<file path="src/rtl/display_arbiter_pkg.sv">
// Shared watch definitions for the display arbiter.
//   state_e    : arbiter FSM states (show requester, mode banner, countdown alert)
//   MODE_*     : application codes carried on the 2-bit mode bus
//   PAIR_W     : bits per HEX digit pair; display values are {pair2, pair1, pair0}
package display_arbiter_pkg;

    localparam int unsigned PAIR_W = 7;
    localparam int unsigned NUM_W  = 3 * PAIR_W;

    localparam logic [1:0] MODE_CLOCK = 2'd0;
    localparam logic [1:0] MODE_STW   = 2'd1;
    localparam logic [1:0] MODE_CDT   = 2'd2;
    localparam logic [1:0] MODE_GAME  = 2'd3;

    typedef enum logic [1:0] {
        StShow,
        StBanner,
        StAlert
    } state_e;

endpackage

</file>
<file path="src/rtl/dwell_timer.sv">
// Saturating dwell timer: counts cycles spent in a state.
//   clk, reset_n : clock, asynchronous active-low reset
//   start        : clear the count (state entry); wins over en
//   en           : the owning state is currently active
//   done         : high on the LIMIT-th active cycle since the last start
module dwell_timer #(
    parameter int unsigned LIMIT = 10
) (
    input  logic clk,
    input  logic reset_n,
    input  logic start,
    input  logic en,
    output logic done
);

    localparam int unsigned CW = (LIMIT > 1) ? $clog2(LIMIT) : 1;
    localparam logic [CW-1:0] LAST = CW'(LIMIT - 1);

    logic [CW-1:0] count_q;

    // Holds at LAST rather than wrapping, so a stalled owner keeps seeing done.
    always_ff @(posedge clk or negedge reset_n) begin
        if (!reset_n) begin
            count_q <= '0;
        end else if (start) begin
            count_q <= '0;
        end else if (en && (count_q != LAST)) begin
            count_q <= count_q + 1'b1;
        end
    end

    assign done = en && (count_q == LAST);

endmodule

</file>
<file path="src/rtl/display_arbiter.sv">
// Display arbiter: chooses which watch application drives the HEX display.
//   clk, reset_n                          : clock, asynchronous active-low reset
//   mode                                  : selected application
//   clk_num, stw_num, cdt_num, game_num   : requester values {num2, num1, num0}
//   clk_flash                             : clock edit-flash (bit1 -> pair 2, bit0 -> pair 1)
//   timeup                                : countdown-expired level
//   ack                                   : key pulse dismissing an alert
//   disp_num, disp_blank, src             : registered display value, pair blanks, granted source
//   banner_active, alert_active           : registered state flags
module display_arbiter
    import display_arbiter_pkg::*;
#(
    parameter int unsigned CLK_HZ    = 50_000_000,
    parameter int unsigned BANNER_MS = 1000,
    parameter int unsigned ALERT_S   = 10,
    parameter int unsigned FLASH_HZ  = 2
) (
    input  logic             clk,
    input  logic             reset_n,
    input  logic [1:0]       mode,
    input  logic [NUM_W-1:0] clk_num,
    input  logic [NUM_W-1:0] stw_num,
    input  logic [NUM_W-1:0] cdt_num,
    input  logic [NUM_W-1:0] game_num,
    input  logic [1:0]       clk_flash,
    input  logic             timeup,
    input  logic             ack,
    output logic [NUM_W-1:0] disp_num,
    output logic [2:0]       disp_blank,
    output logic [1:0]       src,
    output logic             banner_active,
    output logic             alert_active
);

    localparam int unsigned BANNER_CYC = BANNER_MS * CLK_HZ / 1000;
    localparam int unsigned ALERT_CYC  = ALERT_S * CLK_HZ;
    localparam int unsigned HALF_CYC   = CLK_HZ / (2 * FLASH_HZ);
    localparam int unsigned PW         = (HALF_CYC > 1) ? $clog2(HALF_CYC) : 1;
    localparam logic [PW-1:0] PHASE_LAST = PW'(HALF_CYC - 1);

    state_e           state_q, state_d;
    logic [1:0]       mode_q;
    logic             timeup_q;
    logic             phase_q, phase_d;
    logic [PW-1:0]    pcnt_q, pcnt_d;
    logic             mode_chg, tu_rise;
    logic             banner_start, alert_start, banner_done, alert_done;
    logic [NUM_W-1:0] num_d;
    logic [2:0]       blank_d;
    logic [1:0]       src_d;

    assign mode_chg = (mode != mode_q);
    assign tu_rise  = timeup && !timeup_q;

    always_comb begin
        state_d = state_q;
        if (tu_rise) begin
            // A fresh expiry outranks everything, including a same-cycle ack.
            state_d = StAlert;
        end else begin
            unique case (state_q)
                StShow:   if (mode_chg) state_d = StBanner;
                StBanner: if (!mode_chg && banner_done) state_d = StShow;
                StAlert:  if (ack || alert_done) state_d = StShow;
                default:  state_d = StShow;
            endcase
        end
    end

    // Entry into BANNER from elsewhere, or a restart on a further mode change.
    assign banner_start = (state_d == StBanner) && ((state_q != StBanner) || mode_chg);
    assign alert_start  = tu_rise;

    dwell_timer #(
        .LIMIT (BANNER_CYC)
    ) u_banner_timer (
        .clk     (clk),
        .reset_n (reset_n),
        .start   (banner_start),
        .en      (state_q == StBanner),
        .done    (banner_done)
    );

    dwell_timer #(
        .LIMIT (ALERT_CYC)
    ) u_alert_timer (
        .clk     (clk),
        .reset_n (reset_n),
        .start   (alert_start),
        .en      (state_q == StAlert),
        .done    (alert_done)
    );

    // Flash divider: phase starts dark-off (0) on every alert entry.
    always_comb begin
        phase_d = phase_q;
        pcnt_d  = pcnt_q;
        if (alert_start) begin
            phase_d = 1'b0;
            pcnt_d  = '0;
        end else if (state_q == StAlert) begin
            if (pcnt_q == PHASE_LAST) begin
                pcnt_d  = '0;
                phase_d = ~phase_q;
            end else begin
                pcnt_d = pcnt_q + 1'b1;
            end
        end
    end

    // Outputs are computed from the next state so they appear one cycle after the inputs.
    always_comb begin
        num_d   = '0;
        blank_d = 3'b000;
        src_d   = mode;
        unique case (state_d)
            StBanner: begin
                num_d   = {PAIR_W'(mode) + PAIR_W'(1), {(2 * PAIR_W){1'b0}}};
                blank_d = 3'b011;
            end
            StAlert: begin
                num_d   = cdt_num;
                blank_d = {3{phase_d}};
                src_d   = MODE_CDT;
            end
            default: begin
                unique case (mode)
                    MODE_CLOCK: num_d = clk_num;
                    MODE_STW:   num_d = stw_num;
                    MODE_CDT:   num_d = cdt_num;
                    default:    num_d = game_num;
                endcase
                blank_d = (mode == MODE_CLOCK) ? {clk_flash, 1'b0} : 3'b000;
            end
        endcase
    end

    always_ff @(posedge clk or negedge reset_n) begin
        if (!reset_n) begin
            state_q       <= StShow;
            mode_q        <= 2'd0;
            timeup_q      <= 1'b0;
            phase_q       <= 1'b0;
            pcnt_q        <= '0;
            disp_num      <= '0;
            disp_blank    <= 3'b000;
            src           <= 2'd0;
            banner_active <= 1'b0;
            alert_active  <= 1'b0;
        end else begin
            state_q       <= state_d;
            mode_q        <= mode;
            timeup_q      <= timeup;
            phase_q       <= phase_d;
            pcnt_q        <= pcnt_d;
            disp_num      <= num_d;
            disp_blank    <= blank_d;
            src           <= src_d;
            banner_active <= (state_d == StBanner);
            alert_active  <= (state_d == StAlert);
        end
    end

endmodule

</file>
<file path="config.mk">
export PLATFORM = ihp-sg13g2
export DESIGN_NAME = display_arbiter
export DESIGN_NICKNAME = d
export VERILOG_FILES = /design/src/rtl/display_arbiter_pkg.sv /design/src/rtl/dwell_timer.sv /design/src/rtl/display_arbiter.sv
export SDC_FILE = /design/constraint.sdc
export NUM_CORES = 1
export LEC_CHECK = 0
export BUFFER_PORTS_ARGS = -buffer_cell sg13g2_buf_2
export CAP_MARGIN = 10
export CELL_PAD_IN_SITES_DETAIL_PLACEMENT = 0
export CELL_PAD_IN_SITES_GLOBAL_PLACEMENT = 1
export CORE_UTILIZATION = 45
export DETAILED_ROUTE_END_ITERATION = 8
export PLACE_DENSITY_LB_ADDON = 0.1
export SYNTH_ARGS = -nofsm -noshare
export SYNTH_HDL_FRONTEND = slang
export SYNTH_SLANG_ARGS = --single-unit
</file>
<file path="constraint.sdc">
create_clock -name clk -period 1.8 [get_ports clk]
set_input_delay 0.09 -clock clk [delete_from_list [all_inputs] [get_ports clk]]
set_output_delay 0.09 -clock clk [all_outputs]
set_load 0.01 [all_outputs]
</file>
<file path="ihp-sg13g2_excerpts/config.mk">
# Excerpt of ihp-sg13g2/config.mk
# A value set with ?= is a default, which the design's own settings replace.
export DONT_USE_CELLS += \
sg13g2_lgcp_1 \
sg13g2_sighold \
sg13g2_slgcp_1 \
sg13g2_dfrbp_2
export IO_PLACER_V ?= Metal2
export IO_PLACER_H ?= Metal3
export CORE_MARGIN ?= 17.5
export PLACE_DENSITY ?= 0.65
export MIN_ROUTING_LAYER    ?= Metal2
export MAX_ROUTING_LAYER    ?= Metal5
</file>
<file path="ihp-sg13g2_excerpts/tech.lef">
# Excerpt of ihp-sg13g2/lef/sg13g2_tech.lef
LAYER Metal2
  TYPE ROUTING ;
  DIRECTION VERTICAL ;
  PITCH 0.48 ;
  WIDTH 0.20 ;
END Metal2
LAYER Metal3
  TYPE ROUTING ;
  DIRECTION HORIZONTAL ;
  PITCH 0.42 ;
  WIDTH 0.20 ;
END Metal3
LAYER Metal4
  TYPE ROUTING ;
  DIRECTION VERTICAL ;
  PITCH 0.48 ;
  WIDTH 0.20 ;
END Metal4
LAYER Metal5
  TYPE ROUTING ;
  DIRECTION HORIZONTAL ;
  PITCH 0.42 ;
  WIDTH 0.20 ;
END Metal5
# Excerpt of ihp-sg13g2/lef/sg13g2_stdcell.lef
SITE CoreSite
  CLASS CORE ;
  SIZE 0.48 BY 3.78 ;
END CoreSite
</file>
<file path="ihp-sg13g2_excerpts/setRC.tcl">
# Excerpt of ihp-sg13g2/setRC.tcl
# kohm/um and pF/um, for estimates until the routed wires are extracted.
set_layer_rc -layer Metal2 -resistance 2.53519E-03 -capacitance 1.69121E-04
set_layer_rc -layer Metal3 -resistance 1.54329E-03 -capacitance 1.82832E-04
set_layer_rc -layer Metal4 -resistance 6.31424E-04 -capacitance 1.66454E-04
set_layer_rc -layer Metal5 -resistance 6.84051E-04 -capacitance 8.57431E-05
set_wire_rc -signal -resistance 2.07259E-03 -capacitance 1.73072E-04
set_wire_rc -clock -resistance 2.48603E-03 -capacitance 1.44812E-04
</file>
<file path="ihp-sg13g2_excerpts/cells.lib">
/* Excerpt of the cell library that the flow read, with its values unchanged. It holds, for a
   selection of cell families, the type with the most instances after synthesis (run 1). It also
   covers part of the worst setup path after layout (run 1). Some of that path's arcs have their
   delay table, with only the index points near the path's slews and loads. Everything else is left
   out. */
/* ihp-sg13g2/lib/sg13g2_stdcell_typ_1p20V_25C.lib */
library (sg13g2_stdcell_typ_1p20V_25C) {
  delay_model : table_lookup;
  capacitive_load_unit (1,pf);
  leakage_power_unit : "1pW";
  time_unit : "1ns";
  voltage_unit : "1V";
  nom_temperature : 25;
  nom_voltage : 1.2;
  operating_conditions (sg13g2_stdcell_typ_1p20V_25C) {
    process : 1;
    temperature : 25;
    voltage : 1.2;
  }
  lu_table_template (TIMING_DELAY_7x7ds1) {
    variable_1 : input_net_transition;
    variable_2 : total_output_net_capacitance;
  }
  cell (sg13g2_and4_1) {
    area : 14.5152;
    pin (X) {
      direction : "output";
      function : "(A*B*C*D)";
      timing () {
        related_pin : "C";
        timing_sense : positive_unate;
        timing_type : combinational;
        cell_rise (TIMING_DELAY_7x7ds1) {
          index_1 ("0.0186, 0.0966");
          index_2 ("0.0234, 0.039");
          values ( \
            "0.218892, 0.264012", \
            "0.247489, 0.292928" \
          );
        }
      }
    }
    pin (A) {
      direction : "input";
      capacitance : 0.00236977;
      rise_capacitance : 0.0023564;
      fall_capacitance : 0.00238314;
    }
    pin (B) {
      direction : "input";
      capacitance : 0.00249579;
      rise_capacitance : 0.00253026;
      fall_capacitance : 0.00246131;
    }
    pin (C) {
      direction : "input";
      capacitance : 0.00249119;
      rise_capacitance : 0.00253497;
      fall_capacitance : 0.00244741;
    }
    pin (D) {
      direction : "input";
      capacitance : 0.00249915;
      rise_capacitance : 0.00255237;
      fall_capacitance : 0.00244592;
    }
  }
  cell (sg13g2_buf_1) {
    area : 7.2576;
    pin (X) {
      direction : "output";
      function : "A";
      timing () {
        related_pin : "A";
        timing_sense : positive_unate;
        timing_type : combinational;
        cell_rise (TIMING_DELAY_7x7ds1) {
          index_1 ("0.0186, 0.0966, 0.174");
          index_2 ("0.001, 0.0234, 0.039");
          values ( \
            "0.0497009, 0.115315, 0.158891", \
            "0.0829743, 0.149228, 0.192875", \
            "0.103788, 0.170779, 0.214343" \
          );
        }
      }
    }
    pin (A) {
      direction : "input";
      capacitance : 0.00226339;
      rise_capacitance : 0.00229273;
      fall_capacitance : 0.00223405;
    }
  }
  cell (sg13g2_dfrbpq_1) {
    area : 48.9888;
    cell_leakage_power : 510.516;
    pin (Q) {
      direction : "output";
      function : "IQ";
      timing () {
        related_pin : "CLK";
        timing_sense : non_unate;
        timing_type : rising_edge;
        cell_rise (TIMING_DELAY_7x7ds1) {
          index_1 ("0.0186, 0.0966");
          index_2 ("0.001, 0.0234, 0.039");
          values ( \
            "0.156312, 0.221556, 0.264872", \
            "0.193883, 0.259702, 0.303134" \
          );
        }
      }
    }
    pin (CLK) {
      direction : "input";
      capacitance : 0.00276968;
      rise_capacitance : 0.00296935;
      fall_capacitance : 0.00253673;
    }
    pin (D) {
      direction : "input";
      capacitance : 0.00141962;
      rise_capacitance : 0.00140953;
      fall_capacitance : 0.00142972;
    }
    pin (RESET_B) {
      direction : "input";
      capacitance : 0.00508666;
      rise_capacitance : 0.00509659;
      fall_capacitance : 0.00507838;
    }
    ff (IQ,IQN) {
      clear : "RESET_B'";
      clocked_on : "CLK";
      next_state : "D";
    }
  }
  cell (sg13g2_inv_1) {
    area : 5.4432;
    cell_leakage_power : 63.0032;
    pin (Y) {
      direction : "output";
      function : "!(A)";
    }
    pin (A) {
      direction : "input";
      capacitance : 0.00286745;
      rise_capacitance : 0.0029192;
      fall_capacitance : 0.00281571;
    }
  }
  cell (sg13g2_nand2_1) {
    area : 7.2576;
    cell_leakage_power : 81.2456;
    pin (Y) {
      direction : "output";
      function : "!(A*B)";
    }
    pin (A) {
      direction : "input";
      capacitance : 0.00288593;
      rise_capacitance : 0.00292764;
      fall_capacitance : 0.00284422;
    }
    pin (B) {
      direction : "input";
      capacitance : 0.00297812;
      rise_capacitance : 0.00309603;
      fall_capacitance : 0.0028602;
    }
  }
  cell (sg13g2_nand3_1) {
    area : 9.072;
    pin (Y) {
      direction : "output";
      function : "!(A*B*C)";
      timing () {
        related_pin : "B";
        timing_sense : negative_unate;
        timing_type : combinational;
        cell_fall (TIMING_DELAY_7x7ds1) {
          index_1 ("0.0966, 0.174");
          index_2 ("0.001, 0.0234");
          values ( \
            "0.0793009, 0.223065", \
            "0.0964369, 0.254611" \
          );
        }
      }
    }
    pin (A) {
      direction : "input";
      capacitance : 0.00287977;
      rise_capacitance : 0.00291574;
      fall_capacitance : 0.0028438;
    }
    pin (B) {
      direction : "input";
      capacitance : 0.00300949;
      rise_capacitance : 0.00311491;
      fall_capacitance : 0.00290407;
    }
    pin (C) {
      direction : "input";
      capacitance : 0.00297917;
      rise_capacitance : 0.00310025;
      fall_capacitance : 0.00285809;
    }
  }
  cell (sg13g2_nand3b_1) {
    area : 12.7008;
    pin (Y) {
      direction : "output";
      function : "!(!A_N*B*C)";
      timing () {
        related_pin : "A_N";
        timing_sense : positive_unate;
        timing_type : combinational;
        cell_rise (TIMING_DELAY_7x7ds1) {
          index_1 ("0.0966, 0.174");
          index_2 ("0.001, 0.0234");
          values ( \
            "0.088347, 0.153572", \
            "0.109583, 0.17525" \
          );
        }
      }
    }
    pin (A_N) {
      direction : "input";
      capacitance : 0.00222256;
      rise_capacitance : 0.00225252;
      fall_capacitance : 0.00219259;
    }
    pin (B) {
      direction : "input";
      capacitance : 0.00297309;
      rise_capacitance : 0.00307879;
      fall_capacitance : 0.00286738;
    }
    pin (C) {
      direction : "input";
      capacitance : 0.00298984;
      rise_capacitance : 0.00311115;
      fall_capacitance : 0.00286853;
    }
  }
  cell (sg13g2_nor2_1) {
    area : 7.2576;
    cell_leakage_power : 82.9235;
    pin (Y) {
      direction : "output";
      function : "!(A+B)";
    }
    pin (A) {
      direction : "input";
      capacitance : 0.00304068;
      rise_capacitance : 0.00301218;
      fall_capacitance : 0.00306918;
    }
    pin (B) {
      direction : "input";
      capacitance : 0.00291906;
      rise_capacitance : 0.00299277;
      fall_capacitance : 0.00284534;
    }
  }
  cell (sg13g2_nor4_2) {
    area : 21.7728;
    pin (Y) {
      direction : "output";
      function : "!(A+B+C+D)";
      timing () {
        related_pin : "A";
        timing_sense : negative_unate;
        timing_type : combinational;
        cell_rise (TIMING_DELAY_7x7ds1) {
          index_1 ("0.0186, 0.0966, 0.174, 0.3294");
          index_2 ("0.001, 0.0468, 0.078");
          values ( \
            "0.111204, 0.386114, 0.570494", \
            "0.13666, 0.41212, 0.597162", \
            "0.153314, 0.431654, 0.616906", \
            "0.175937, 0.465974, 0.651832" \
          );
        }
      }
    }
    pin (A) {
      direction : "input";
      capacitance : 0.00575888;
      rise_capacitance : 0.00569235;
      fall_capacitance : 0.0058254;
    }
    pin (B) {
      direction : "input";
      capacitance : 0.00571716;
      rise_capacitance : 0.00569981;
      fall_capacitance : 0.0057345;
    }
    pin (C) {
      direction : "input";
      capacitance : 0.00567206;
      rise_capacitance : 0.00570015;
      fall_capacitance : 0.00564397;
    }
    pin (D) {
      direction : "input";
      capacitance : 0.00553397;
      rise_capacitance : 0.00571868;
      fall_capacitance : 0.00534926;
    }
  }
  cell (sg13g2_o21ai_1) {
    area : 9.072;
    pin (Y) {
      direction : "output";
      function : "!((A1+A2)*B1)";
      timing () {
        related_pin : "A1";
        timing_sense : negative_unate;
        timing_type : combinational;
        cell_fall (TIMING_DELAY_7x7ds1) {
          index_1 ("0.0186, 0.0966");
          index_2 ("0.001, 0.0234, 0.039");
          values ( \
            "0.0463427, 0.141384, 0.206096", \
            "0.0732122, 0.176555, 0.241735" \
          );
        }
      }
    }
    pin (A1) {
      direction : "input";
      capacitance : 0.00337155;
      rise_capacitance : 0.00346418;
      fall_capacitance : 0.00327892;
    }
    pin (A2) {
      direction : "input";
      capacitance : 0.0033406;
      rise_capacitance : 0.00352754;
      fall_capacitance : 0.00315366;
    }
    pin (B1) {
      direction : "input";
      capacitance : 0.00320963;
      rise_capacitance : 0.00329962;
      fall_capacitance : 0.00311964;
    }
  }
}
</file>
After elaboration in Yosys (flattened, before gate mapping)
Cells that the tools add are included.
{"block": "op_classes", "add_sub_neg": 4, "bitwise": 1, "n_reduce_logical": 16, "muxes": 20, "n_eq_ne": 13}
{"operator": "2-to-1 mux 24 bit", "n": 3}
{"operator": "case mux 21 bit (3 select lines)", "n": 1}
{"operator": "2-to-1 mux 29 bit", "n": 2}
{"operator": "2-to-1 mux 22 bit", "n": 2}
{"operator": "case mux 21 bit (2 select lines)", "n": 1}
{"operator": "adder 29 x 1 -> 29 bit (second input constant)", "n": 1}
{"operator": "== test 29 bit (second input constant)", "n": 1}
{"operator": "!= test 29 bit (second input constant)", "n": 1}
{"operator": "adder 24 x 1 -> 24 bit (second input constant)", "n": 1}
{"operator": "== test 24 bit (second input constant)", "n": 1}
{"operator": "adder 22 x 1 -> 22 bit (second input constant)", "n": 1}
{"operator": "== test 22 bit (second input constant)", "n": 1}
{"operator": "!= test 22 bit (second input constant)", "n": 1}
{"operator": "2-to-1 mux 2 bit", "n": 5}
{"operator": "logical AND 1 bit", "n": 7}
{"operator": "== test 2 x 1 -> 1 bit (second input constant)", "n": 3}
{"operator": "== test 2 bit (second input constant)", "n": 3}
{"operator": "case mux 2 bit (3 select lines)", "n": 1}
{"operator": "case mux 3 bit (2 select lines)", "n": 1}
{"operator": "nonzero test 2 bit", "n": 3}
{"operator": "logical NOT 2 bit", "n": 2}
{"operator": "adder 2 x 1 -> 3 bit (second input constant)", "n": 1}
{"operator": "2-to-1 mux 1 bit", "n": 3}
{"operator": "2-to-1 mux 3 bit", "n": 1}
{"operator": "other kinds (5)", "n": 7}
{"block": "word_totals", "in_bits": 92, "wordCells": 66, "register_bits": 109}

Depth between registers and ports, before layout
Gate-level depths: netlist (run 1).
{"block": "logic_depth", "depth_word": 9, "mapped_depth": 10, "mapped_depth_nobuf": 6}

By module
A second synthesis (run 1) with hierarchy kept.
{"block": "hier_totals", "cells_unflattened": 661, "hier_area_um2": 10870.9}
{"module": "display_arbiter", "n_inst": 1, "cells_per_inst": 345, "seq_area_each_um2": 2743.4, "area_per_inst_um2": 5685.3}
{"module": "dwell_timer (u_alert_timer)", "n_inst": 1, "cells_per_inst": 185, "seq_area_each_um2": 1420.7, "area_per_inst_um2": 2972.0}
{"module": "dwell_timer (u_banner_timer)", "n_inst": 1, "cells_per_inst": 131, "seq_area_each_um2": 1077.8, "area_per_inst_um2": 2213.5}

Worst setup path before layout (run 1)
OpenSTA, ideal clock, no wires.
{"block": "synth_timing", "path_type": "register to register", "start": "reg u_alert_timer.count_q[0]", "end": "reg disp_num[0]", "setup_ns": 0.126, "path_stages_with_launch": 11, "synth_period_minus_slack_ns": 1.408, "n_path_buf": 4, "slack_ns": 0.392, "t_arrival_ns": 1.282, "cell_sequence": "dfrbpq_1 > and4_1 > buf_2 > nand3_1 > buf_2 > nor4_2 > or2_1 > nand4_1 > buf_4 > buf_8 > o21ai_1"}
{"block": "synth_via", "elab_chain_cells": 8, "elab_cells_between_ends": 9, "classes_between": "eq/ne (3); mux (4); reduce/logical (2)"}
{"element": "start: declaration", "line_no": "dwell_timer.sv:19", "source": "logic [CW-1:0] count_q;"}
{"element": "start signal: assignment", "line_no": "dwell_timer.sv:28", "source": "count_q <= count_q + 1'b1;"}
{"element": "== test 29 bit (*)", "line_no": "dwell_timer.sv:32", "source": "assign done = en && (count_q == LAST);"}
{"element": "logical AND 1 bit (*)", "line_no": "dwell_timer.sv:32"}
{"element": "logical OR 1 bit (*)", "line_no": "display_arbiter.sv:64", "source": "StAlert: if (ack || alert_done) state_d = StShow;"}
{"element": "2-to-1 mux 2 bit (*)", "line_no": "display_arbiter.sv:64"}
{"element": "case mux 2 bit (3 select lines) (*)", "line_no": "display_arbiter.sv:61", "source": "unique case (state_q)"}
{"element": "2-to-1 mux 2 bit (*)", "line_no": "display_arbiter.sv:57", "source": "if (tu_rise) begin"}
{"element": "== test 2 bit / == test 2 x 1 -> 1 bit (equally long branches)", "line_no": "display_arbiter.sv:116", "source": "unique case (state_d)"}
{"element": "case mux 21 bit (2 select lines) (*)", "line_no": "display_arbiter.sv:116"}
{"element": "via num_d[0]", "line_no": "display_arbiter.sv:48", "source": "logic [NUM_W-1:0] num_d;"}
{"element": "end signal: assignment", "line_no": "display_arbiter.sv:156", "source": "disp_num <= num_d;"}
{"element": "end: declaration", "line_no": "display_arbiter.sv:28", "source": "output logic [NUM_W-1:0] disp_num,"}
The timed path passes the listed nets; every way through them passes the cells marked *.
A chain may end at the register's enable or synchronous reset.

Worst setup path after layout (run 1)
{"block": "layout_timing", "start": "reg u_alert_timer.count_q[0]", "end": "reg u_alert_timer.count_q[24]"}
{"block": "layout_via", "elab_chain_cells": 3, "elab_cells_between_ends": 6, "classes_between": "add/sub (1); eq/ne (1); mux (2); reduce/logical (2)"}
{"element": "adder 29 x 1 -> 29 bit / != test 29 bit (equally long branches)", "line_no": "dwell_timer.sv:28, dwell_timer.sv:27"}
{"element": "2-to-1 mux 29 bit / logical AND 1 bit (equally long branches)", "line_no": "dwell_timer.sv:27", "source": "end else if (en && (count_q != LAST)) begin"}
{"element": "2-to-1 mux 29 bit / nonzero test 2 bit (equally long branches)"}
Several ways; a longest one is shown, not always the timed one. The select of a mux whose other input is x is not followed.

The excerpt's cells in the synthesized netlist (run 1)
{"cell": "dfrbpq_1", "n": 107, "area_um2": 5241.8}
{"cell": "nor2_1", "n": 82, "area_um2": 595.1}
{"cell": "nand2_1", "n": 53, "area_um2": 384.7}
{"cell": "inv_1", "n": 41, "area_um2": 223.2}
{"cell": "o21ai_1", "n": 37, "area_um2": 335.7}
{"cell": "nand3_1", "n": 33, "area_um2": 299.4}
{"cell": "buf_1", "n": 29, "area_um2": 210.5}
{"cell": "and4_1", "n": 7, "area_um2": 101.6}
{"cell": "nand3b_1", "n": 5, "area_um2": 63.5}
{"cell": "nor4_2", "n": 3, "area_um2": 65.3}
{"cell": "types not in the excerpt (22)", "n": 211, "area_um2": 3059.0}
{"cell": "all cells", "n": 608, "area_um2": 10579.7}

Slew, load and delay along the final worst setup path (run 1)
Extracted parasitics: loads include the wires, and delays are computed at the effective capacitance, not at the whole load.
{"block": "layout_launch", "path_type": "register to register", "launch_clk_at_ns": 0.2958}
{"cell": "dfrbpq_1", "arc": "CLK -> Q", "edges": "rise -> rise", "wire_delay_in_ns": 0.0000, "input_slew_ns": 0.0290, "fanout": 6, "output_load_pF": 0.0220, "cell_delay_ns": 0.2225, "t_out_ns": 0.5182}
{"cell": "and4_1", "arc": "C -> X", "edges": "rise -> rise", "wire_delay_in_ns": 0.0001, "input_slew_ns": 0.0963, "fanout": 6, "output_load_pF": 0.0248, "cell_delay_ns": 0.2512, "t_out_ns": 0.7696}
{"cell": "nand3_1", "arc": "B -> Y", "edges": "rise -> fall", "wire_delay_in_ns": 0.0002, "input_slew_ns": 0.1186, "fanout": 2, "output_load_pF": 0.0104, "cell_delay_ns": 0.1459, "t_out_ns": 0.9158}
{"cell": "nor4_2", "arc": "A -> Y", "edges": "fall -> rise", "wire_delay_in_ns": 0.0001, "input_slew_ns": 0.1133, "fanout": 2, "output_load_pF": 0.0102, "cell_delay_ns": 0.1957, "t_out_ns": 1.1115}
{"cell": "buf_1", "arc": "A -> X", "edges": "rise -> rise", "wire_delay_in_ns": 0.0001, "input_slew_ns": 0.1565, "fanout": 7, "output_load_pF": 0.0296, "cell_delay_ns": 0.1831, "t_out_ns": 1.2948}
{"cell": "buf_1", "arc": "A -> X", "edges": "rise -> rise", "wire_delay_in_ns": 0.0003, "input_slew_ns": 0.1269, "fanout": 5, "output_load_pF": 0.0199, "cell_delay_ns": 0.1473, "t_out_ns": 1.4423}
{"cell": "nand2b_1", "arc": "A_N -> Y", "edges": "rise -> rise", "wire_delay_in_ns": 0.0002, "input_slew_ns": 0.0897, "fanout": 6, "output_load_pF": 0.0299, "cell_delay_ns": 0.1664, "t_out_ns": 1.6089}
{"cell": "nand3b_1", "arc": "A_N -> Y", "edges": "rise -> rise", "wire_delay_in_ns": 0.0003, "input_slew_ns": 0.1498, "fanout": 2, "output_load_pF": 0.0087, "cell_delay_ns": 0.1253, "t_out_ns": 1.7345}
{"cell": "o21ai_1", "arc": "A1 -> Y", "edges": "rise -> fall", "wire_delay_in_ns": 0.0000, "input_slew_ns": 0.0784, "fanout": 1, "output_load_pF": 0.0054, "cell_delay_ns": 0.0869, "t_out_ns": 1.8214}
{"block": "layout_capture", "t_arrival_ns": 1.8215, "required_time_ns": 1.9759, "slack_ns": 0.1544}

==> impl_metrics.tcl, run 1 <==
set metrics [dict create \
    insertion_delay_ns 0.30 \
    design_area_um2 12900 \
    synth.ff_latch_count 107 \
    cts_max_path_buffers 2 \
    fin_crit_sh 0.914 \
    die_h_um 188 \
    place_ws_ns 0.127 \
    crit_required_ns 1.98 \
    io_pins 120 \
    crit_type "reg2reg" \
    rows 40 \
    vias 4792 \
    worstPathArrival_ns 1.82 \
    p_total_mw 6.01 \
    syn_nets 700 \
    diodes 0 \
    numCtsBuffers 17 \
    dp_cells 750 \
    violations "fanout limit" \
    rsz0062_at_grt "yes" \
    synth.distinct_cells 32 \
    grt_usage 0.0842 \
    grt_remaining_overflow 0 \
    final.setup.tns_ns 0 \
    final_cells 794 \
    postPlaceCellArea_um2 11800 \
    io_buffers 119 \
    worst-path-max-fanout 7 \
    setup_viol 0 \
    slew-limit-headroom 0.839 \
    synth-seq-area-share 0.495 \
    hpwl_um 17100 \
    fin_ws_ns 0.154 \
    syn_area_per_cell_um2 17.4 \
    area_delta_synth_final_pct 21.8 \
    cts_tree "built" \
    first_pass_iters 4 \
    grt_antenna_before_repair 0 \
    synth_area_leaders "dfrbpq_1, mux4_1, nor2_1, xor2_1, nand2_1" \
    period_needed_ns 1.65 \
    synth_top_area_frac 0.495 \
    die_x_um 188 \
    vdd_drop_max_uv 6340 \
    nNetsFinal 883 \
    finClkSkew_ns 0.00545 \
    finalWirelength_um 21400 \
    power_density_nw_per_um2 466 \
    syn_area_um2 10600 \
    gp_congestion 0.628 \
    drv_cap 0 \
    clk_transition_reported_paths_ns 0.03 \
    tightest_slew_ns 0.404 \
    drtAntennaViolNets 0 \
    h-tree-depth 4 \
    hold_ws_ns 0.0220 \
    drive_gt1_frac 0.181 \
    cts_root_buf "buf_8" \
    yosys.area.top_type "dfrbpq_1" \
    grt_first_pass_wirelength_um 34600 \
    drt-wirelength-per-cell_um 26.9 \
    fmax_mhz 608 \
    outcome "complete, but fails checks" \
    detail_route.vias_per_cell 6.04 \
    holdCritPathClass "in2reg" \
    yosys_warnings 1 \
    p_leak_nw 713 \
    final_core_util 0.559 \
    cp-end-kind "flop" \
    cts-resized-gates 0 \
    die_area_um2 35500 \
    core_area_um2 23100 \
    initial_utilization 0.458 \
    syn_inst 608 \
    cts_sinks 107 \
    grt_start_max_net_pins 17 \
    critPathLaunchType "flop" \
    drv_fanout 1 \
    drcViolationCount 0 \
    n_tap_cell 0 \
    slew_viol_final 0 \
    hold_violations 0 \
    grt_pass1_vias 5225 \
    drt_iter0_markers 199 \
]
-- critical path, cell delays in order (launching register included) --
cell and delay [ns]:
dfrbpq_1 0.22, and4_1 0.25, nand3_1 0.15, nor4_2 0.20, buf_1 0.18, buf_1 0.15
nand2b_1 0.17, nand3b_1 0.13, o21ai_1 0.09
-- cell families (layout without fill, tap and decap cells) --
| group | count (synthesis) | after routing | share of synthesized area |
|---|---|---|---|
| multiplexers | 22 | 22 | 0.0773 |
| XOR/XNOR | 60 | 60 | 0.0823 |
| buffers and inverters | 81 | 267 | 0.0542 |
| AO/OA/AOI/OAI | 58 | 58 | 0.0535 |
| AND/OR/NAND/NOR | 280 | 280 | 0.237 |
| flip-flops | 107 | 107 | 0.495 |
-- placed cells by master, fill, tap and decap left out, drive strengths merged, types with 12 or more instances in the layout --
cell         synthesis  layout
buf                 40     201
mux4                21      21
nand2               53      53
nand4               26      26
and2                14      14
nor3                16      16
nor4                15      15
a21oi               12      12
o21ai               37      37
inv                 41      46
nor2                82      82
dlygate4sd3          0      20
xnor2               26      26
xor2                34      34
nand3               33      33
dfrbpq             107     107
-- timing repair --
| action | CTS | global route |
|---|---|---|
| hold buffers | 20 | 0 |
| endpoints found under the setup margin | 0 | 10 |
| setup buffers | 0 | 2 |
| endpoints found under the hold margin | 20 | 0 |
-- per-layer routing --
layer	global-route usage	routed length [µm]
Metal5	0	0
Metal4	0.000125	282
Metal2	0.212	11600
Metal3	0.133	9500
-- registers in the layout (all words and copies together) (netlist names) --
signal and cells:
state_q 1, phase_q 1, u_alert_timer.count_q 29, disp_num 21, src 2, pcnt_q 24
mode_q 2, alert_active 1, u_banner_timer.count_q 22, disp_blank 3, timeup_q 1
-- final timing paths --
check | startpoint | endpoint | slack, ns | cells after the start
hold reg to reg | u_alert_timer.count_q[4] | u_alert_timer.count_q[4] | 0.31 | 2
max in group asynchronous | reset_n | u_banner_timer.count_q[17] | 1.22 | 3
hold / removal | clk_flash[0] | disp_blank[1] | 0.02 | 3
setup reg to reg | u_alert_timer.count_q[0] | u_alert_timer.count_q[24] | 0.15 | 8
setup / recovery | u_alert_timer.count_q[0] | u_alert_timer.count_q[24] | 0.15 | 8
min in group asynchronous | reset_n | u_alert_timer.count_q[9] | 0.05 | 1
-- synthesized netlist by cell type --
cell        n
dfrbpq_1  107
nor2_1     82
nand2_1    53
inv_1      41
o21ai_1    37
xor2_1     34
nand3_1    33
buf_1      29
nand4_1    26
xnor2_1    26
mux4_1     21
nor3_1     15
and2_1     14
a21oi_1    12
nor4_1     12
and3_1      7
and4_1      7
buf_2       7
nand2b_1    7
nor2b_1     7
a221oi_1    5
nand3b_1    5
or2_1       4
a21o_1      3
nor4_2      3
buf_4       2
buf_8       2
or3_1       2
or4_1       2
a22oi_1     1
mux2_1      1
nor3_2      1
-- power breakdown --
part / switching, mW / total [mW] / internal, mW
clock network: 0.664 / 2.00 / 1.34
logic: 0.287 / 0.556 / 0.269
registers: 0.0597 / 3.45 / 3.39
-- cell type report --
class	count	area (µm²)
Timing Repair Buffer	204	1890
Fill cell	1248	10200
Inverter	41	223
Sequential cell	107	5240
Clock buffer	17	749
Clock inverter	5	27.2
Multi-Input combinational cell	420	4760
Note: power is estimated with default switching activity, not from simulation.
==> inputs of run 2 (changes only) <==
- PLACE_DENSITY_LB_ADDON: 0.1 -> 0.05
- clock period: 1.8 -> 2 ns (I/O delays scaled with it)
==> run 2 against run 1 <==
Net effect: the run still ends with fanout limit unresolved; final cell count shrank 1.3%; non-clock buffer count shrank 10; clock-buffer cell count unchanged; via count increased by 0.38%; combinational power down 11%; fmax shrank 3.3%; wire length rose by 1.8%; first-iteration DRC count increased by 12%; power down 9.8%; worst hold slack got worse by 0.0064 ns; critical path type unchanged; highest routed layer unchanged.
==> impl_metrics.tcl, run 2 (synthesized netlist as in run 1, its figures left out) <==
set metrics [dict create \
    outcome "complete, but fails checks" \
    violations "fanout limit" \
    layout_commonest_cell "buf_2" \
    tightest_slew_ns 0.420 \
    postPlaceCellArea_um2 11700 \
    h-tree-depth 4 \
    critPathLaunchType "flop" \
    seqCellArea_um2 5240 \
    path_depth 8 \
    cts_root_buf "buf_8" \
    worst-path-max-fanout 8 \
    path_cells "and4_1 > nand3_1 > nor4_2 > or2_1 > nand4_1 > buf_1 > buf_1 > o21ai_1" \
    grt_remaining_overflow 0 \
    final_core_util 0.556 \
    power_density_nw_per_um2 422 \
    grt_antenna_before_repair 0 \
    critPathBufInv 2 \
    path_common_cell "buf_1" \
    vias 4810 \
    crit_required_ns 2.16 \
    crit-reg2reg-launch "u_alert_timer.count_q[0]" \
    drt_iter0_markers 222 \
    final.setup.tns_ns 0 \
    largest-register "u_alert_timer.count_q" \
    slew-limit-headroom 0.832 \
    initial_utilization 0.458 \
    rows 40 \
    drv_fanout 1 \
    largest_registers "u_alert_timer.count_q x29, pcnt_q x24, u_banner_timer.count_q x22" \
    r2r_slack_ns 0.30 \
    r2r_cells 8 \
    holdCritPathClass "in2reg" \
    finClkSkew_ns 0.0116 \
    cts_sinks 107 \
    first_pass_iters 4 \
    crit_start "u_alert_timer.count_q[0]" \
    slew_viol_final 0 \
    detail_route.vias_per_cell 6.14 \
    core_area_um2 23100 \
    drive_gt1_frac 0.181 \
    drcViolationCount 0 \
    grt_usage 0.0833 \
    gp_congestion 0.628 \
    slowest_delay_ns 0.25 \
    die_area_um2 35500 \
    critPathSlowestCell "and4_1" \
    worstPathArrival_ns 1.86 \
    grt_start_max_net_pins 17 \
    period_needed_ns 1.70 \
    vdd_drop_max_uv 7160 \
    setup_viol 0 \
    insertion_delay_ns 0.30 \
    rsz0062_at_grt "no" \
    grt_first_pass_wirelength_um 34100 \
    diodes 0 \
    cts_tree "built" \
    critPathTopFamily "simple AND/OR/NAND/NOR gates" \
    fmax_mhz 588 \
    hold_violations 0 \
    die_h_um 188 \
    drtAntennaViolNets 0 \
    crit_type "reg2reg" \
    holdPathStages 3 \
    r2r_end "disp_num[12]" \
    hold_ws_ns 0.0156 \
    io_buffers 119 \
    finalWirelength_um 21700 \
    design_area_um2 12800 \
    cts_max_path_buffers 2 \
    largest_reg_flops 29 \
    io_pins 120 \
    clk_transition_reported_paths_ns 0.03 \
    n_tap_cell 0 \
    cts-resized-gates 0 \
    worstHoldEndpoint "disp_blank[1]" \
    drt-wirelength-per-cell_um 27.7 \
    drv_cap 0 \
    numCtsBuffers 17 \
    die_x_um 188 \
    area_delta_synth_final_pct 21.4 \
    fin_crit_sh 0.851 \
    multi_input_area_um2 4760 \
    n_fill_cell 1216 \
    nNetsFinal 873 \
    cp-end-kind "flop" \
    grt_pass1_vias 5163 \
    final_cell_mix "buf_2, dfrbpq_1, nor2_1" \
    hpwl_um 17300 \
    p_leak_nw 724 \
    worstHoldStart "clk_flash[0]" \
]
-- run 2: per-layer routing --
| metal | global-route usage | routed length (µm) | vias to the layer above |
|---|---|---|---|
| Metal1 | - | - | 2535 |
| Metal2 | 0.206 | 11600 | 2232 |
| Metal3 | 0.135 | 9820 | 43 |
| Metal4 | 0 | 272 | 0 |
| Metal5 | 0 | 0 | - |
-- run 2: repair_timing --
| item | CTS | global route |
|---|---|---|
| hold buffers | 21 | 1 |
| endpoints found under the hold margin | 21 | 1 |
| setup buffers | 0 | 0 |
-- run 2: layout make-up --
cell class              count  area share
inverters                  41      0.0174
flip-flops and latches    107       0.408
repair buffers            194       0.143
clock inverters             5     0.00212
multi-input cells         420       0.371
clock buffers              17      0.0584
-- run 2: worst max path at each step --
stage / end / slack (ns)
6_report: disp_num[12] / 0.30
5_1_grt: disp_num[5] / 0.06
4_1_cts: disp_num[12] / 0.25
3_5_place_dp: disp_num[12] / 0.27
3_3_place_gp: disp_num[14] / 0.35
2_1_floorplan: disp_num[0] / 0.59
-- run 2: stage by stage --
step	total power [mW]	cells	setup WS [ns]
2_1_floorplan	3.38	608	0.592
3_3_place_gp	3.60	740	0.347
3_5_place_dp	3.61	740	0.269
4_1_cts	5.46	783	0.248
5_1_grt	5.59	784	0.0590
6_report	5.42	784	0.299
-- run 2: worst min-delay path: cells and delay by family --
family / cells / cell delay (ns)
simple gates: 2 / 0.11
buf+inv: 1 / 0.06
-- run 2: power by group --
part | switching (mW) | internal (mW)
sequential | 0.0555 | 3.05
combinational | 0.257 | 0.240
clock | 0.611 | 1.21
total | 0.924 | 4.49
==> inputs of run 3 (changes only) <==
- ABC_AREA: default -> 1
- SETUP_SLACK_MARGIN: default -> 0.4
==> run 3 against run 2 <==
Net effect: the flow still finishes with violations (fanout limit); critical path depth rose by 9; setup slack better by 0.11 ns; power fell by 0.77%; utilization rose by 4.5 points; fmax is 7.1% higher; area after synthesis is 4.6% lower; combinational power decreased by 2%; critical path type unchanged; critical endpoint is now pcnt_q[11]; largest power group unchanged.
==> impl_metrics.tcl, run 3 <==
set metrics [dict create \
    period_needed_ns 1.59 \
    synth_top_area_frac 0.520 \
    syn_inst 677 \
    rows 39 \
    critPathLaunchType "flop" \
    clkPwrFrac 0.339 \
    grt_pass1_vias 5393 \
    die_area_um2 34100 \
    r2r_slack_ns 0.41 \
    insertion_delay_ns 0.30 \
    cp-end-kind "flop" \
    r2r_end "pcnt_q[11]" \
    slew-limit-headroom 0.841 \
    drtAntennaViolNets 0 \
    drt-metal2-wl_um 12400 \
    rsz0062_at_grt "yes" \
    h-tree-depth 4 \
    crit-reg2reg-launch "pcnt_q[4]" \
    worst-path-max-fanout 3 \
    power_switching_mw 0.915 \
    gp_congestion 0.594 \
    cts_sinks 107 \
    syn_area_um2 10100 \
    finalWirelength_um 22300 \
    drt-wirelength-per-cell_um 23.8 \
    drv_cap 0 \
    drive_gt1_frac 0.241 \
    die_x_um 185 \
    nNetsFinal 1028 \
    io_pins 120 \
    violations "fanout limit" \
    syn_area_per_cell_um2 14.9 \
    postPlaceCellArea_um2 11300 \
    r2r_cells 17 \
    ys.flop_type "dfrbpq_1" \
    n_tap_cell 0 \
    synth-seq-area-share 0.520 \
    initial_utilization 0.458 \
    cts_root_buf "buf_8" \
    grt_usage 0.0860 \
    holdPathStages 3 \
    setup_viol 0 \
    detail_route.vias_per_cell 5.82 \
    grt_remaining_overflow 0 \
    die_h_um 185 \
    p_leak_nw 624 \
    syn_nets 769 \
    hpwl_um 16600 \
    wl_metal3_um 9330 \
    highest_layer "Metal4" \
    fin_crit_sh 0.794 \
    worstPathArrival_ns 1.75 \
    grt_antenna_before_repair 0 \
    outcome "complete, but fails checks" \
    largest-register "u_alert_timer.count_q" \
    grt_first_pass_wirelength_um 34100 \
    synth_most_common_cell "nand2_1" \
    diodes 0 \
    first_pass_iters 4 \
    worstHoldEndpoint "disp_num[16]" \
    drt_iter0_markers 335 \
    io_buffers 119 \
    design_area_um2 13200 \
    n_fill_cell 1207 \
    holdCritPathClass "in2reg" \
    crit_required_ns 2.16 \
    final_cell_mix "buf_2, nand2_1, buf_1" \
    fmax_mhz 630 \
    finClkSkew_ns 0.00603 \
    layout_commonest_cell "buf_2" \
    largest_registers "u_alert_timer.count_q x29, pcnt_q x24, u_banner_timer.count_q x22" \
    synth_common_cells "nand2_1, dfrbpq_1, nor2_1" \
    slew_viol_final 0 \
    numCtsBuffers 17 \
    drcViolationCount 0 \
    cts_tree "built" \
    grt_start_max_net_pins 17 \
    clk_transition_reported_paths_ns 0.03 \
    tightest_slew_ns 0.399 \
    crit_type "reg2reg" \
    yosys_warnings 1 \
    drv_fanout 1 \
    synth.distinct_cells 30 \
    core_area_um2 22000 \
    switching_share 0.170 \
    final.setup.tns_ns 0 \
    largest_reg_flops 29 \
    synth_area_leaders "dfrbpq_1, nand2_1, nor2_1, nor3_1, o21ai_1" \
    p_int_mw 4.46 \
    cts_max_path_buffers 2 \
    area_delta_synth_final_pct 31.1 \
    combPwrFrac 0.091 \
    worstHoldStart "cdt_num[16]" \
    vdd_drop_max_uv 7160 \
    seqPwrFrac 0.570 \
    hold_violations 0 \
    metal4_length_um 551 \
    synth.ff_latch_count 107 \
    vias 5464 \
    yosys.area.top_type "dfrbpq_1" \
    power_density_nw_per_um2 406 \
]
run 3: cell types whose count changed in the layout (fill, tap and decap cells not counted), moves of 11 or more:
cell,delta
nand2_1,+60
buf_1,+54
xor2_1,-34
a22oi_1,+25
nor3_1,+24
inv_1,+21
mux4_1,-21
xnor2_1,-21
nand2_2,+20
dfrbpq_1,-16
dfrbpq_2,+16
nor2_2,+14
nand4_1,-11
run 3: power groups by stage:
stage | Combinational, mW | Sequential [mW] | Clock [mW]
floorplan | 0.187 | 3.10 | 0
global placement | 0.411 | 3.09 | 0
detailed placement | 0.417 | 3.09 | 0
CTS | 0.452 | 3.06 | 1.86
global route | 0.535 | 3.07 | 1.94
finish | 0.487 | 3.07 | 1.82
run 3: what timing repair did:
| action | in CTS | in global routing |
|---|---|---|
| resized for setup | 4 | 60 |
| setup buffers | 4 | 67 |
| pin swaps | 2 | 30 |
| setup endpoints to repair | 35 | 72 |
| gates cloned | 0 | 0 |
| hold buffers | 24 | 0 |
| hold endpoints to repair | 24 | 0 |
run 3: critical path, stage by stage, from the launching register on:
cell and delay (ns):
dfrbpq_1 0.18, nand3_1 0.10, nor2_2 0.09, nand3_1 0.15
buf_1 0.10, buf_1 0.06, buf_1 0.07, buf_1 0.07
buf_1 0.06, buf_1 0.07, buf_1 0.07, buf_1 0.06
buf_1 0.06, buf_1 0.06, buf_1 0.07, nand2_1 0.03
nand3_1 0.08, o21ai_1 0.06
run 3: worst max-delay path by stage:
stage                              startpoint                        end  cells after the start
global placement    u_banner_timer.count_q[2]  u_banner_timer.count_q[4]                     12
CTS                 u_banner_timer.count_q[2]              disp_blank[2]                     13
floorplan                           pcnt_q[8]                 pcnt_q[23]                     12
global route                        pcnt_q[3]                 pcnt_q[11]                     17
detailed placement  u_banner_timer.count_q[2]  u_banner_timer.count_q[2]                     12
finish                              pcnt_q[4]                 pcnt_q[11]                     17
run 3: area by class of cell:
type | count | area (µm²) | area share
sequential | 107 | 5270 | 0.399
timing repair buffer | 263 | 2410 | 0.182
clock buffer | 17 | 749 | 0.0567
multi-input combinational | 476 | 4360 | 0.330
clock inverter | 5 | 27.2 | 0.00206
inverter | 71 | 406 | 0.0307
run 3: per-stage QoR:
| stage | util | setup slack [ns] | power [mW] | hold slack [ns] | cells |
|---|---|---|---|---|---|
| detailed placement | 0.514 | 0.220 | 3.50 | 0.201 | 822 |
| floorplan | - | 0.632 | 3.28 | 0.132 | 677 |
| global placement | 0.514 | 0.252 | 3.50 | 0.198 | 822 |
| CTS | 0.569 | 0.379 | 5.37 | 0.00472 | 872 |
| finish | 0.601 | 0.412 | 5.37 | 0.0218 | 939 |
| global route | 0.601 | 0.282 | 5.54 | 0.0201 | 939 |
run 3: logic make-up after synthesis:
group	share of synthesized area
xor+xnor	0.00719
compound gates	0.103
buf+inv	0.0602
flops	0.520
simple gates	0.310
run 3: routing by layer:
metal	GRT usage	vias to the layer above
Metal5	0	-
Metal4	0.000527	0
Metal3	0.135	103
Metal2	0.218	2493
Metal1	-	2868
